--- config.mk ---
export PLATFORM = asap7
export DESIGN_NAME = apb_arbiter_master_flat
export DESIGN_NICKNAME = d
export VERILOG_FILES = /design/src/rtl/apb_pkg.sv /design/src/rtl/apb_arbiter_master_if.sv /design/src/rtl/apb_rr_arbiter.sv /design/src/rtl/apb_arbiter_master.sv /design/src/flat_wrapper.sv
export SDC_FILE = /design/constraint.sdc
export NUM_CORES = 1
export LEC_CHECK = 0
export ABC_AREA = 1
export ABC_CLOCK_PERIOD_IN_PS = 600
export BUFFER_PORTS_ARGS = -buffer_cell BUFx2_ASAP7_75t_R
export CAP_MARGIN = 20
export CORE_MARGIN = 2
export CORE_UTILIZATION = 49
export CORNER = BC
export CTS_CLUSTER_DIAMETER = 5
export CTS_CLUSTER_SIZE = 8
export DETAILED_ROUTE_END_ITERATION = 12
export PLACE_DENSITY = 0.8
export SLEW_MARGIN = 10
export SYNTH_ARGS = -nofsm -noshare
export SYNTH_HDL_FRONTEND = slang
export SYNTH_HIERARCHICAL = 1
export SYNTH_MINIMUM_KEEP_SIZE = 0
export SYNTH_SLANG_ARGS = --single-unit
--- constraint.sdc ---
# times in ps, capacitances in fF
create_clock -name PCLK -period 600 [get_ports PCLK]
set_clock_uncertainty 10 [all_clocks]
set_input_delay 90 -clock PCLK [delete_from_list [all_inputs] [get_ports PCLK]]
set_output_delay 90 -clock PCLK [all_outputs]
set_load 10 [all_outputs]
--- src/rtl/apb_pkg.sv ---
// Shared types and constants for the APB arbiter-master: FSM state encoding,
// bus widths and the slave-index field carried in the top address bits.
package apb_pkg;

    localparam int ADDR_W = 64;
    localparam int DATA_W = 64;
    localparam int SEL_HI = 63;
    localparam int SEL_LO = 62;

    typedef logic [ADDR_W-1:0] addr_t;
    typedef logic [DATA_W-1:0] data_t;

    typedef enum logic [1:0] {
        IDLE   = 2'd0,
        SETUP  = 2'd1,
        ACCESS = 2'd2
    } apb_state_e;

    // {PSEL1,PSEL2} is decoded straight from the top two address bits
    function automatic logic [1:0] slave_index(input addr_t addr);
        return addr[SEL_HI:SEL_LO];
    endfunction

endpackage

--- src/rtl/apb_arbiter_master_if.sv ---
// Requester-side handshake plus APB master bus for apb_arbiter_master.
// The master modport is the design's view; slave is the environment's view.
interface apb_arbiter_master_if;
    import apb_pkg::*;

    logic  req0, req1;
    logic  write0, write1;
    addr_t addr0, addr1;
    data_t wdata0, wdata1;
    logic  gnt0, gnt1;

    logic  rsp_valid;
    logic  rsp_id;
    data_t rsp_rdata;
    logic  rsp_err;

    logic  cs, PSEL1, PSEL2, PENABLE, PWRITE;
    addr_t PADDR;
    data_t PWDATA;
    data_t PRDATA;
    logic  PREADY, slverr;

    modport master (
        input  req0, req1, write0, write1, addr0, addr1, wdata0, wdata1,
        output gnt0, gnt1,
        output rsp_valid, rsp_id, rsp_rdata, rsp_err,
        output cs, PSEL1, PSEL2, PENABLE, PWRITE, PADDR, PWDATA,
        input  PRDATA, PREADY, slverr
    );

    modport slave (
        output req0, req1, write0, write1, addr0, addr1, wdata0, wdata1,
        input  gnt0, gnt1,
        input  rsp_valid, rsp_id, rsp_rdata, rsp_err,
        input  cs, PSEL1, PSEL2, PENABLE, PWRITE, PADDR, PWDATA,
        output PRDATA, PREADY, slverr
    );

endinterface

--- src/rtl/apb_rr_arbiter.sv ---
// Two-way round-robin arbiter. The pointer remembers the last requester
// granted; a tie goes to the other one. Reset points at requester 1.
module apb_rr_arbiter (
    input  logic       clk,
    input  logic       rst,
    input  logic       enable,
    input  logic [1:0] req,
    output logic [1:0] gnt
);

    logic last_q, last_d;

    always_comb begin
        gnt    = 2'b00;
        last_d = last_q;
        if (enable) begin
            case (req)
                2'b01:   gnt = 2'b01;
                2'b10:   gnt = 2'b10;
                2'b11:   gnt = last_q ? 2'b01 : 2'b10;
                default: gnt = 2'b00;
            endcase
            if (|gnt) begin
                last_d = gnt[1];
            end
        end
    end

    always_ff @(posedge clk or posedge rst) begin
        if (rst) begin
            last_q <= 1'b1;
        end else begin
            last_q <= last_d;
        end
    end

endmodule

--- src/rtl/apb_arbiter_master.sv ---
// Arbitrates two requesters onto a single APB master, one transfer in flight.
// Define APB_ARBITER_TIMEOUT_EN to force an error completion on a stuck slave.
module apb_arbiter_master
    import apb_pkg::*;
#(
    parameter int TIMEOUT_CYCLES = 16
) (
    input  logic                  PCLK,
    input  logic                  PRESET,
    apb_arbiter_master_if.master  bus
);

    localparam logic [1:0] S_IDLE   = IDLE;
    localparam logic [1:0] S_SETUP  = SETUP;
    localparam logic [1:0] S_ACCESS = ACCESS;

    logic [1:0] state_q, state_d;
    logic       owner_q, owner_d;
    logic       write_q, write_d;
    addr_t      addr_q, addr_d;
    data_t      wdata_q, wdata_d;

    logic [1:0] gnt;
    logic       arb_en;
    logic       in_idle, in_access, active;
    logic       done, timeout_hit;

    assign in_idle   = (state_q == S_IDLE);
    assign in_access = (state_q == S_ACCESS);
    assign active    = (state_q == S_SETUP) || in_access;

    // Grants are suppressed while reset is held so every output reads zero
    assign arb_en = in_idle & ~PRESET;

    apb_rr_arbiter u_arb (
        .clk    (PCLK),
        .rst    (PRESET),
        .enable (arb_en),
        .req    ({bus.req1, bus.req0}),
        .gnt    (gnt)
    );

`ifdef APB_ARBITER_TIMEOUT_EN
    localparam int CNT_W = $clog2(TIMEOUT_CYCLES + 1);

    logic [CNT_W-1:0] cnt_q, cnt_d;

    // cnt_q holds the number of ACCESS cycles already spent waiting
    assign timeout_hit = in_access & ~bus.PREADY &
                         (cnt_q == CNT_W'(TIMEOUT_CYCLES - 1));

    always_comb begin
        cnt_d = '0;
        if (in_access && !done) begin
            cnt_d = cnt_q + CNT_W'(1);
        end
    end

    always_ff @(posedge PCLK or posedge PRESET) begin
        if (PRESET) begin
            cnt_q <= '0;
        end else begin
            cnt_q <= cnt_d;
        end
    end
`else
    assign timeout_hit = 1'b0;
`endif

    assign done = in_access & (bus.PREADY | timeout_hit);

    always_comb begin
        state_d = state_q;
        owner_d = owner_q;
        write_d = write_q;
        addr_d  = addr_q;
        wdata_d = wdata_q;
        case (state_q)
            S_IDLE: begin
                if (|gnt) begin
                    state_d = S_SETUP;
                    owner_d = gnt[1];
                    write_d = gnt[1] ? bus.write1 : bus.write0;
                    addr_d  = gnt[1] ? bus.addr1  : bus.addr0;
                    wdata_d = gnt[1] ? bus.wdata1 : bus.wdata0;
                end
            end
            S_SETUP: begin
                state_d = S_ACCESS;
            end
            S_ACCESS: begin
                if (done) begin
                    state_d = S_IDLE;
                end
            end
            default: begin
                state_d = S_IDLE;
            end
        endcase
    end

    always_ff @(posedge PCLK or posedge PRESET) begin
        if (PRESET) begin
            state_q <= S_IDLE;
            owner_q <= 1'b0;
            write_q <= 1'b0;
            addr_q  <= '0;
            wdata_q <= '0;
        end else begin
            state_q <= state_d;
            owner_q <= owner_d;
            write_q <= write_d;
            addr_q  <= addr_d;
            wdata_q <= wdata_d;
        end
    end

    assign bus.gnt0 = gnt[0];
    assign bus.gnt1 = gnt[1];

    // The APB side is driven from the latched request and forced to zero in IDLE
    assign bus.cs      = active;
    assign bus.PENABLE = in_access;
    assign bus.PWRITE  = active & write_q;
    assign bus.PADDR   = active ? addr_q  : '0;
    assign bus.PWDATA  = active ? wdata_q : '0;
    assign {bus.PSEL1, bus.PSEL2} = active ? slave_index(addr_q) : 2'b00;

    assign bus.rsp_valid = done;
    assign bus.rsp_id    = done & owner_q;
    assign bus.rsp_err   = done & (timeout_hit | (bus.PREADY & bus.slverr));
    assign bus.rsp_rdata = (done && bus.PREADY && !write_q) ? bus.PRDATA : '0;

    a_gnt_onehot : assert property (@(posedge PCLK) disable iff (PRESET)
        !(bus.gnt0 && bus.gnt1));

    a_enable_needs_cs : assert property (@(posedge PCLK) disable iff (PRESET)
        bus.PENABLE |-> bus.cs);

    a_no_grant_busy : assert property (@(posedge PCLK) disable iff (PRESET)
        bus.cs |-> !(bus.gnt0 || bus.gnt1));

endmodule

--- src/flat_wrapper.sv ---
// flat-port wrapper written by rule: the top's interface ports become plain ports
module apb_arbiter_master_flat import apb_pkg::*;
#(
    parameter int TIMEOUT_CYCLES = 16
)
  (PCLK, PRESET, bus_req0, bus_req1, bus_write0, bus_write1, bus_addr0, bus_addr1, bus_wdata0, bus_wdata1, bus_gnt0, bus_gnt1, bus_rsp_valid, bus_rsp_id, bus_rsp_rdata, bus_rsp_err, bus_cs, bus_PSEL1, bus_PSEL2, bus_PENABLE, bus_PWRITE, bus_PADDR, bus_PWDATA, bus_PRDATA, bus_PREADY, bus_slverr);
  apb_arbiter_master_if bus_i ();
  input  logic PCLK;
  input  logic PRESET;
  input wire logic [$bits(bus_i.req0)-1:0] bus_req0;
  input wire logic [$bits(bus_i.req1)-1:0] bus_req1;
  input wire logic [$bits(bus_i.write0)-1:0] bus_write0;
  input wire logic [$bits(bus_i.write1)-1:0] bus_write1;
  input wire logic [$bits(bus_i.addr0)-1:0] bus_addr0;
  input wire logic [$bits(bus_i.addr1)-1:0] bus_addr1;
  input wire logic [$bits(bus_i.wdata0)-1:0] bus_wdata0;
  input wire logic [$bits(bus_i.wdata1)-1:0] bus_wdata1;
  output wire logic [$bits(bus_i.gnt0)-1:0] bus_gnt0;
  output wire logic [$bits(bus_i.gnt1)-1:0] bus_gnt1;
  output wire logic [$bits(bus_i.rsp_valid)-1:0] bus_rsp_valid;
  output wire logic [$bits(bus_i.rsp_id)-1:0] bus_rsp_id;
  output wire logic [$bits(bus_i.rsp_rdata)-1:0] bus_rsp_rdata;
  output wire logic [$bits(bus_i.rsp_err)-1:0] bus_rsp_err;
  output wire logic [$bits(bus_i.cs)-1:0] bus_cs;
  output wire logic [$bits(bus_i.PSEL1)-1:0] bus_PSEL1;
  output wire logic [$bits(bus_i.PSEL2)-1:0] bus_PSEL2;
  output wire logic [$bits(bus_i.PENABLE)-1:0] bus_PENABLE;
  output wire logic [$bits(bus_i.PWRITE)-1:0] bus_PWRITE;
  output wire logic [$bits(bus_i.PADDR)-1:0] bus_PADDR;
  output wire logic [$bits(bus_i.PWDATA)-1:0] bus_PWDATA;
  input wire logic [$bits(bus_i.PRDATA)-1:0] bus_PRDATA;
  input wire logic [$bits(bus_i.PREADY)-1:0] bus_PREADY;
  input wire logic [$bits(bus_i.slverr)-1:0] bus_slverr;
  assign bus_i.req0 = bus_req0;
  assign bus_i.req1 = bus_req1;
  assign bus_i.write0 = bus_write0;
  assign bus_i.write1 = bus_write1;
  assign bus_i.addr0 = bus_addr0;
  assign bus_i.addr1 = bus_addr1;
  assign bus_i.wdata0 = bus_wdata0;
  assign bus_i.wdata1 = bus_wdata1;
  assign bus_gnt0 = bus_i.gnt0;
  assign bus_gnt1 = bus_i.gnt1;
  assign bus_rsp_valid = bus_i.rsp_valid;
  assign bus_rsp_id = bus_i.rsp_id;
  assign bus_rsp_rdata = bus_i.rsp_rdata;
  assign bus_rsp_err = bus_i.rsp_err;
  assign bus_cs = bus_i.cs;
  assign bus_PSEL1 = bus_i.PSEL1;
  assign bus_PSEL2 = bus_i.PSEL2;
  assign bus_PENABLE = bus_i.PENABLE;
  assign bus_PWRITE = bus_i.PWRITE;
  assign bus_PADDR = bus_i.PADDR;
  assign bus_PWDATA = bus_i.PWDATA;
  assign bus_i.PRDATA = bus_PRDATA;
  assign bus_i.PREADY = bus_PREADY;
  assign bus_i.slverr = bus_slverr;
  apb_arbiter_master #(.TIMEOUT_CYCLES(TIMEOUT_CYCLES)) u_core (.PCLK(PCLK), .PRESET(PRESET), .bus(bus_i));
endmodule
After elaboration in Yosys (flattened, before gate mapping)
Cells that the tools add are included.
{"block": "word_totals", "register_bits": 133, "inputBits": 328, "elab_cells": 44}
{"block": "op_classes", "n_eq_ne": 7, "mux": 14, "n_bitwise": 7, "reduce_logical": 10}
{"cell": "$mux 64", "n": 5}
{"cell": "$mux 2", "n": 6}
{"cell": "$pmux 2 s3", "n": 2}
{"cell": "$and 1x1->1", "n": 6}
{"cell": "$eq 2x2->1 const B", "n": 3}
{"cell": "$reduce_and 2->1", "n": 3}
{"cell": "$eq 2x1->1 const B", "n": 2}
{"cell": "$ne 2x2->1 const B", "n": 2}
{"cell": "$reduce_or 2->1", "n": 2}
{"cell": "$logic_and 1x1->1", "n": 2}
{"cell": "$logic_not 2->1", "n": 1}
{"cell": "$logic_not 1->1", "n": 1}
{"cell": "$logic_or 1x1->1", "n": 1}
{"cell": "$mux 1", "n": 1}
{"cell": "$not 1->1", "n": 1}

Longest topological paths before layout
Gate-level depths: netlist of the first run.
{"block": "depth", "depth_word": 7, "depth_mapped": 14, "depth_no_buf": 8}

By module
The synthesis of the first run kept the hierarchy.
{"module": "apb_arbiter_master", "instances": 1, "cells_each": 1547, "area_per_inst_um2": 173.808, "seq_area_each_um2": 50.039}
{"module": "apb_rr_arbiter", "instances": 1, "cells_each": 12, "area_per_inst_um2": 1.400, "seq_area_each_um2": 0.379}

Worst setup path after synthesis of the first run
No wires, ideal clock.
{"block": "synth_timing", "kind": "reg2reg", "start": "register u_core.state_q[1]", "end": "register u_core.write_q", "setup_time_ps": 15.1, "t_arrival_ps": 297.5, "slack_ps": 277.5, "stages_incl_launch_ff": 13, "period_less_slack_ps": 322.5, "path_cell_list": "DFFASRHQNx1 -> NAND2x2 -> BUFx4f -> BUFx2 -> NOR2x1 -> NAND2x1 -> AOI21x1 -> BUFx3 -> NOR2x2 -> BUFx3 -> BUFx2 -> OAI21x1 -> OAI21x1"}
{"block": "synth_via", "elab_chain_len": 5}
{"element": "start, declared", "line_no": "apb_arbiter_master.sv:17", "rtl": "logic [1:0] state_q, state_d;"}
{"element": "start signal, assigned", "line_no": "apb_arbiter_master.sv:110", "rtl": "state_q <= state_d;"}
{"element": "$logic_not 2->1 *", "line_no": "apb_arbiter_master.sv:28", "rtl": "assign in_idle = (state_q == S_IDLE);"}
{"element": "$and 1x1->1 *", "line_no": "apb_arbiter_master.sv:33", "rtl": "assign arb_en = in_idle & ~PRESET;"}
{"element": "via u_core.arb_en", "line_no": "apb_arbiter_master.sv:24", "rtl": "logic arb_en;"}
{"element": "$mux 2 *", "line_no": "apb_rr_arbiter.sv:16", "rtl": "if (enable) begin"}
{"element": "via bus_gnt1", "line_no": "flat_wrapper.sv:19", "rtl": "output wire logic [$bits(bus_i.gnt1)-1:0] bus_gnt1;"}
{"element": "$reduce_or 2->1", "line_no": "apb_arbiter_master.sv:80", "rtl": "if (|gnt) begin"}
{"element": "$reduce_and 2->1 (no line)"}
{"element": "end signal, assigned", "line_no": "apb_arbiter_master.sv:112", "rtl": "write_q <= write_d;"}
{"element": "end, declared", "line_no": "apb_arbiter_master.sv:19", "rtl": "logic write_q, write_d;"}
Mark *: on every way through the listed nets, which the timed path passes. The rest lies on a longest branch.
A chain may end at the register's enable or synchronous reset.

Final worst setup path of the first run
{"block": "layout_timing", "start": "register u_core.state_q[0]", "end": "register u_core.addr_q[42]"}
{"block": "layout_via", "elab_chain_len": 5}
{"element": "$logic_not 2->1 *", "line_no": "apb_arbiter_master.sv:28"}
{"element": "$and 1x1->1 *", "line_no": "apb_arbiter_master.sv:33"}
{"element": "via u_core.arb_en", "line_no": "apb_arbiter_master.sv:24"}
{"element": "$mux 2 *", "line_no": "apb_rr_arbiter.sv:16"}
{"element": "$reduce_or 2->1", "line_no": "apb_arbiter_master.sv:80"}
{"element": "$reduce_and 2->1 (no line)"}
{"element": "end signal, assigned", "line_no": "apb_arbiter_master.sv:113", "rtl": "addr_q <= addr_d;"}
{"element": "end, declared", "line_no": "apb_arbiter_master.sv:20", "rtl": "addr_t addr_q, addr_d;"}
Marks and branches as above.

==> flow_summary.yaml, run 1 <==
synthesis:
  postSynthRegisterBits: 133
  post_synth_most_frequent_cells: "INVx1 (458), NAND2x1 (392), OAI21x1 (260)"
  post_synth_inst_count: 1559
  post-synth-top-count-cell: "INVx1"
  synth.top_cell.area_share_pct: 28.8
  yosys_most_used_dff: "DFFASRHQNx1"
  ys.warnings.count: 34
  sequential_share_of_the_synthesized_area_pct: 28.8
  async_reset_ff_share_pct: 100
  ys_top_cells_by_area: "DFFASRHQNx1 (29%), NAND2x1 (20%), OAI21x1 (17%)"
  synth_area_leader_cell: "DFFASRHQNx1"
  mappedNetlistArea_um2: 175
  post_synth.cell_area_avg_um2: 0.112
  yosysUniqueCellTypes: 20
cts:
  cts.clk_slew.worst_paths_ps: 13
  cts_inserted_buffers: 17
  clockRootBuffer: "BUFx4"
  htree_num_levels: 4
  post_cts.resized_instances: 0
  tritoncts_clock_tree: "done"
  clock_sinks: 133
  post-cts-setup-buffer-count: 0
  post_cts_hold_buffer_count: 0
  worst_skew_pair.late_latency_ps: 62
  clock_tree.buffer_depth: 2
floorplan:
  die_w_um: 22.9
  initial_util_pct: 49.9
  placementRows: 69
  core_area_um2: 351
  die_area_um2: 525
  io-pin-count: 530
  die_h_um: 22.9
status:
  status: "finished, final reports clean"
critical_path:
  timing.critical_path.max_delay_family: "simple AND/OR/NAND/NOR gates"
  critPathLaunchType: "register"
  startpoint: "u_core/state_q[0]$_DFFE_PP0P_"
  worstReg2RegStart: "u_core/state_q[0]$_DFFE_PP0P_"
  worstPathMaxFanout: 75
  arrival_ps: 468
  path_cells: "NAND2x2, NOR2x1, NAND2x1, AOI21x1, BUFx6f, BUFx6f, NAND2x1, NAND2x1, OAI21x1"
  crit_buf_inv: 2
  setup.worst_path.class: "reg2reg"
  worst-endpoint-required_ps: 636
  endpoint_type_of_the_worst_setup_path: "register"
  critical_path.max_stage_delay_ps: 63
  cp_slowest_cell: "DFFASRHQNx1"
  critical_path.most_common_cell: "NAND2x1"
drt:
  detail_route.iter0.violations: 288
  postRouteAntennaNets: 0
  vias: 14046
  wl_um: 5050
  detail_route.first_pass.iterations: 4
  wire_per_inst_um: 2.19
  remaining_drc_errors: 0
  viasPerCell: 6.07
placed_design:
  place.detailed.hpwl_um: 4140
  place.port_buffers: 529
  finalWeightedCongestion: 0.652
finish:
  post_route_cells_drive_above_1_share_pct: 32.2
  finish.net_count: 2490
  insertedDiodeCount: 0
  syn2layout_area_growth_pct: 26.8
timing:
  fin_tns_setup_ps: 0
  finalCritPeriodShare_pct: 72.0
  finalWorstPathRequiredPeriod_ps: 432
  rsz0062_at_grt: "no"
  max_freq_mhz: 2320
  worst_pin_slew_ps: 287
  timing.slew.headroom_pct: 10.4
  slew_viol_final: 0
  timing.final.hold_violations: 0
  setup_violations: 0
power:
  overall_power_consumption_mw: 3.34
  power_density_nw_per_um2: 15000
  leakage_nw: 109
  max-vdd-ir-drop_uv: 6790
grt:
  grt_pass1_wl_um: 7580
  grt_max_degree: 86
  grt_pass1_vias: 13187
  gr-total-overflow: 0
  global_route_usage_over_all_layers_pct: 11.3
hold_path:
  holdCritPathClass: "in2async"
flow_run:
  cap_viol_max_count: 0
-- placed cells by master (no fill, tap or decap), types with 7 or more instances in the layout --
cell / count
BUFx2: 529
INVx1: 456
NAND2x1: 392
OAI21x1: 260
DFFASRHQNx1: 133
TIEHIx1: 133
NOR2x2: 100
NOR3x1: 64
NOR2x1: 33
BUFx10: 16
BUFx3: 13
BUFx6f: 11
INVx5: 7
-- cells by family (layout without fill, tap and decap cells) --
logic type	Yosys count	in the layout	share of synthesized area (%)
flops	133	133	28.8
compound gates	263	263	17.5
simple gates	596	596	36.0
other cells	2	133	0.0499
buf+inv	565	1050	17.7
-- metal layers --
metal  wire length (um)  share of wire (%)  vias up  track usage, %
M7                    0                  0        -               0
M6                    0                  0        0               0
M5                  553                 11        0            7.24
M4                  736                 15      387            6.37
M3                 2090                 41     1050            19.2
M2                 1680                 33     7087            23.6
M1                    -                  -     5522               -
-- sequential cells by signal, summed over array words and instances, names as in the netlist --
register             flops
u_core/addr_q           64
u_core/owner_q           1
u_core/state_q           2
u_core/u_arb/last_q      1
u_core/wdata_q          64
u_core/write_q           1
-- worst paths after layout --
check | end | slack (ps) | cells past startpoint
worst max-delay path | u_core/addr_q[42]$_DFFE_PP0P_ | 168 | 9
worst min-delay path | u_core/u_arb/last_q$_DFFE_PP1P_ | 20 | 2
worst max register to register | u_core/addr_q[42]$_DFFE_PP0P_ | 168 | 9
worst min register to register | u_core/owner_q$_DFFE_PP0P_ | 33 | 1
max in group asynchronous | u_core/owner_q$_DFFE_PP0P_ | 450 | 3
min in group PCLK | u_core/state_q[1]$_DFFE_PP0P_ | 27 | 2
-- report_power, final --
group	internal, mW	switching (mW)	leakage [nW]
clock network	0.192	0.163	4.64
registers	0.566	0.177	15.1
logic	0.612	1.63	89.7
-- cell type report --
class,instances,area (um^2)
fill,1884,129
multi-input combinational,859,93.9
sequential,133,50.4
timing repair buffer,555,41.9
inverter,463,20.4
tie,133,5.82
tap,138,4.02
clock buffer,19,3.78
clock inverter,13,1.95
-- stage by stage --
stage	util (%)	std cells	area, um^2	hold WS (ps)	setup WS (ps)
floorplan	-	1690	181	28.2	254
global placement	61.5	2279	216	32.7	224
detailed placement	61.6	2280	216	33.0	201
CTS	63.2	2312	222	17.9	161
global route	63.3	2313	222	15.8	165
finish	63.3	2313	222	19.8	168
-- worst register-to-register path: stages, from the launching register on --
cell         delay (ps)
DFFASRHQNx1          63
NAND2x2              22
NOR2x1               21
NAND2x1              17
AOI21x1              19
BUFx6f               31
BUFx6f              114
NAND2x1              97
NAND2x1              12
OAI21x1              11
Note: power is estimated with default switching activity, not from simulation.
==> run 2, diff against run 1 <==
ABC_CLOCK_PERIOD_IN_PS = 434   (was 600)
clock period = 434 ps   (was 600 ps; I/O delays follow)
==> run 2 against run 1 <==
Utilization rose by 0.34 points. Register-to-register slack got worse by 95 ps. Sequential cell count did not move. Combinational power rose by 39%. Non-clock buffer count rose by 11. Critical endpoint is now bus_rsp_rdata[41].
==> flow_summary.yaml, run 2 (synthesized netlist as in run 1, its figures left out) <==
status:
  status: "finished, final reports clean"
cts:
  cts_inserted_buffers: 17
  post-cts-setup-buffer-count: 0
  cts.clk_slew.worst_paths_ps: 16
  tritoncts_clock_tree: "done"
  clock_sinks: 133
  clockRootBuffer: "BUFx4"
  clock_tree.buffer_depth: 2
  worst_skew_pair.late_latency_ps: 63
  htree_num_levels: 4
drt:
  remaining_drc_errors: 0
  wl_um: 5090
  detail_route.first_pass.iterations: 3
  viasPerCell: 6.14
  vias: 14272
  postRouteAntennaNets: 0
  wire_per_inst_um: 2.19
  detail_route.iter0.violations: 214
placed_design:
  finalWeightedCongestion: 0.641
  place.detailed.hpwl_um: 4230
  place.port_buffers: 529
critical_path:
  worst-endpoint-required_ps: 359
  critPathLaunchType: "register"
  endpoint_type_of_the_worst_setup_path: "primary output"
  ff2ff_path_depth: 8
  path_cells: "INVx1, NAND3x2, BUFx6f, NOR3x1, BUFx2"
  worstPathMaxFanout: 30
  setup.worst_path.class: "reg2out"
  arrival_ps: 312
  cp_slowest_cell: "DFFASRHQNx1"
  critical_path.max_stage_delay_ps: 54
power:
  max-vdd-ir-drop_uv: 6890
  leakage_nw: 111
  power_density_nw_per_um2: 20600
  overall_power_consumption_mw: 4.61
timing:
  rsz0062_at_grt: "no"
  setup_violations: 0
  fin_tns_setup_ps: 0
  worst_pin_slew_ps: 284
  max_freq_mhz: 2580
  finalCritPeriodShare_pct: 89.3
  timing.final.hold_violations: 0
  slew_viol_final: 0
  finalWorstPathRequiredPeriod_ps: 387
  timing.slew.headroom_pct: 11.3
  min_hold_slack_ps: 7.13
floorplan:
  die_w_um: 22.9
  die_h_um: 22.9
  die_area_um2: 525
  core_area_um2: 351
  placementRows: 69
  io-pin-count: 530
  initial_util_pct: 49.9
finish:
  finish.net_count: 2501
  largestRegisters: "u_core/addr_q: 64 flops, u_core/wdata_q: 64 flops, u_core/state_q: 2 flops"
  post_route_cells_drive_above_1_share_pct: 32.5
  commonest_non_fill_non_tap_cell_in_the_layout: "BUFx2"
  layout_common_cells: "BUFx2 (531), INVx1 (456), NAND2x1 (392)"
  insertedDiodeCount: 0
  syn2layout_area_growth_pct: 27.5
grt:
  grt_pass1_vias: 13258
  grt_max_degree: 79
  grt_pass1_wl_um: 7680
  gr-total-overflow: 0
  global_route_usage_over_all_layers_pct: 11.5
flow_run:
  cap_viol_max_count: 0
hold_path:
  holdCritPathClass: "in2async"
## run 2: changes by cell type in the layout (fill, tap and decap cells not counted), moves of 2 or more
cell	change
INVx3	+2
BUFx6f	+5
BUFx3	+4
BUFx2	+2
## run 2: timing repair
item	CTS	global route
hold buffers	2	0
endpoints found under the hold margin	2	0
resized for setup	0	0
## run 2: final timing paths
| path | slack [ps] | from | to |
|---|---|---|---|
| max | 47 | u_core/state_q[1]$_DFFE_PP0P_ | bus_rsp_rdata[41] |
| min | 7 | PRESET | u_core/u_arb/last_q$_DFFE_PP1P_ |
| max reg2reg | 74 | u_core/state_q[0]$_DFFE_PP0P_ | u_core/wdata_q[61]$_DFFE_PP0P_ |
| min reg2reg | 32 | u_core/owner_q$_DFFE_PP0P_ | u_core/owner_q$_DFFE_PP0P_ |
| max in group asynchronous | 319 | PRESET | u_core/addr_q[62]$_DFFE_PP0P_ |
| min in group PCLK | 12 | bus_PREADY | u_core/state_q[1]$_DFFE_PP0P_ |
## run 2: through the flow
step / std cells / setup slack, ps / util (%) / instance area [um^2]
6_report: 2324 / 46.5 / 63.6 / 223
5_1_grt: 2324 / 35.8 / 63.6 / 223
4_1_cts: 2324 / 50.2 / 63.6 / 223
3_5_place_dp: 2290 / 118 / 62.0 / 218
3_3_place_gp: 2289 / 124 / 61.9 / 217
2_1_floorplan: 1690 / 111 / - / 181
## run 2: cell type report
cell class	count	area, um^2
clock inverters	14	2.04
tie cells	133	5.82
multi-input cells	859	93.9
flip-flops and latches	133	50.4
inverters	463	20.4
repair buffers	566	43.3
clock buffers	18	3.54
fillers	1863	128
well taps	138	4.02
## run 2: critical path: cells and delay by family, from the launching register on
kind | cells | cell delay, ps
buffers and inverters | 3 | 93
DFF | 1 | 54
and+or+nand+nor | 2 | 69
## run 2: per-layer routing
metal | track usage [%] | up-vias | wire, um
M6 | 0 | 0 | 0
M1 | - | 5546 | -
M7 | 0 | - | 0
M4 | 5.75 | 382 | 734
M5 | 6.87 | 0 | 528
M3 | 20.3 | 1157 | 2150
M2 | 24.0 | 7187 | 1680
## run 2: power breakdown
group,internal (mW),total [mW],switching (mW)
clock,0.252,0.476,0.224
combinational,0.851,3.11,2.26
sequential,0.782,1.03,0.247
==> run 3, diff against run 2 <==
BUFFER_PORTS_ARGS = -buffer_cell BUFx3_ASAP7_75t_R   (was -buffer_cell BUFx2_ASAP7_75t_R)
==> run 3 against run 2 <==
Non-clock buffer count up 1. Total power up 2.5%. Critical path type unchanged. Highest routed layer unchanged. Global-route usage grew 0.15 points.
==> flow_summary.yaml, run 3 (synthesized netlist as in run 1, its figures left out) <==
timing:
  setup_violations: 0
  fin_ws_ps: 31.4
  finalWorstPathRequiredPeriod_ps: 403
  fin_tns_setup_ps: 0
  finalCritPeriodShare_pct: 92.8
  rsz0062_at_grt: "no"
  timing.slew.headroom_pct: 11.8
  timing.final.hold_violations: 0
  slew_viol_final: 0
  worst_pin_slew_ps: 282
  max_freq_mhz: 2480
floorplan:
  die_area_um2: 525
  initial_util_pct: 49.9
  die_w_um: 22.9
  placementRows: 69
  io-pin-count: 530
  die_h_um: 22.9
  core_area_um2: 351
drt:
  detail_route.iter0.violations: 218
  detail_route.first_pass.iterations: 4
  wire_per_inst_um: 2.22
  postRouteAntennaNets: 0
  viasPerCell: 6.11
  wl_um: 5160
  remaining_drc_errors: 0
  vias: 14205
grt:
  gr-total-overflow: 0
  grt_max_degree: 87
  grt.m3_usage_pct: 20.4
  grt_use_m2_pct: 24.0
  m4_layer_usage_reported_by_global_route_pct: 6.38
  grt_pass1_vias: 13362
  grt_pass1_wl_um: 7740
  busiest_layer: "M2"
  global_route_usage_over_all_layers_pct: 11.6
critical_path:
  critical_path.max_stage_delay_ps: 52
  crit_buf_inv: 3
  worst-endpoint-required_ps: 359
  timing.critical_path.max_delay_family: "buffers and inverters"
  arrival_ps: 328
  critical_path.most_common_cell: "BUFx3"
  worstPathMaxFanout: 42
  cp_slowest_cell: "DFFASRHQNx1"
  setup.worst_path.class: "reg2out"
  startpoint: "u_core/state_q[1]$_DFFE_PP0P_"
  worstReg2RegStart: "u_core/state_q[0]$_DFFE_PP0P_"
  endpoint_type_of_the_worst_setup_path: "primary output"
  path_cells: "INVx1, NAND2x1, AND2x6, BUFx3, NOR2x2, BUFx3"
  critPathLaunchType: "register"
cts:
  post_cts.resized_instances: 0
  tritoncts_clock_tree: "done"
  worst_skew_pair.late_latency_ps: 61
  post-cts-setup-buffer-count: 0
  cts.clk_slew.worst_paths_ps: 12
  clockRootBuffer: "BUFx4"
  post_cts_hold_buffer_count: 2
  clock_sinks: 133
  cts_inserted_buffers: 17
  clock_tree.buffer_depth: 2
  htree_num_levels: 4
placed_design:
  place.detailed.hpwl_um: 4270
  place.port_buffers: 529
  pre_cts_slack_ps: 120
  finalWeightedCongestion: 0.618
hold_path:
  holdCritPathClass: "in2async"
finish:
  insertedDiodeCount: 0
  layout_common_cells: "BUFx3 (548), INVx1 (456), NAND2x1 (392)"
  commonest_non_fill_non_tap_cell_in_the_layout: "BUFx3"
  final.fill_count: 1853
  post_route_cells_drive_above_1_share_pct: 32.5
  finish.net_count: 2502
  syn2layout_area_growth_pct: 31.7
  largestRegisters: "u_core/addr_q: 64 flops, u_core/wdata_q: 64 flops, u_core/state_q: 2 flops"
flow_run:
  cap_viol_max_count: 0
status:
  status: "finished, final reports clean"
power:
  overall_power_consumption_mw: 4.72
  power_density_nw_per_um2: 20500
  leakage_nw: 124
  max-vdd-ir-drop_uv: 9340
run 3: power by group:
group	internal [mW]	leakage, nW	total [mW]	switching, mW
clock network	0.261	4.45	0.474	0.213
registers	0.782	15.1	1.04	0.254
logic	0.958	105	3.21	2.26
run 3: cell type report:
class | count | area, um^2 | area share (%)
tie | 133 | 5.82 | 2.52
sequential | 133 | 50.4 | 21.9
multi-input combinational | 859 | 93.9 | 40.7
tap | 138 | 4.02 | 1.74
timing repair buffer | 567 | 51.1 | 22.1
clock inverter | 12 | 1.33 | 0.575
clock buffer | 19 | 3.78 | 1.64
inverter | 463 | 20.4 | 8.85
run 3: path summary, 6_finish.rpt:
check / cells after the start / to / slack [ps]
max: 6 / bus_PWDATA[40] / 31
min in group PCLK: 5 / u_core/addr_q[36]$_DFFE_PP0P_ / 12
max reg2reg: 8 / u_core/addr_q[58]$_DFFE_PP0P_ / 77
min reg2reg: 1 / u_core/owner_q$_DFFE_PP0P_ / 31
max in group asynchronous: 5 / u_core/addr_q[9]$_DFFE_PP0P_ / 266
min: 3 / u_core/u_arb/last_q$_DFFE_PP1P_ / 7
run 3: metal layers:
metal | routed length (um) | up-vias
M7 | 0 | -
M6 | 0 | 0
M5 | 536 | 0
M4 | 699 | 371
M3 | 2170 | 1119
M2 | 1750 | 7170
M1 | - | 5545
run 3: metrics by stage:
stage                     hold WS, ps  utilization (%)  std cells  area, um^2
final                            7.50             65.7       2324         231
after global routing             5.42             65.7       2324         231
after CTS                        4.22             65.5       2322         230
after detailed placement         30.5             64.0       2289         225
after global placement           29.5             63.9       2288         225
after floorplan                  28.2                -       1690         181
run 3: tightest hold or removal path: stages:
cell	delay [ps]
BUFx2	12
BUFx3	14
INVx1	7
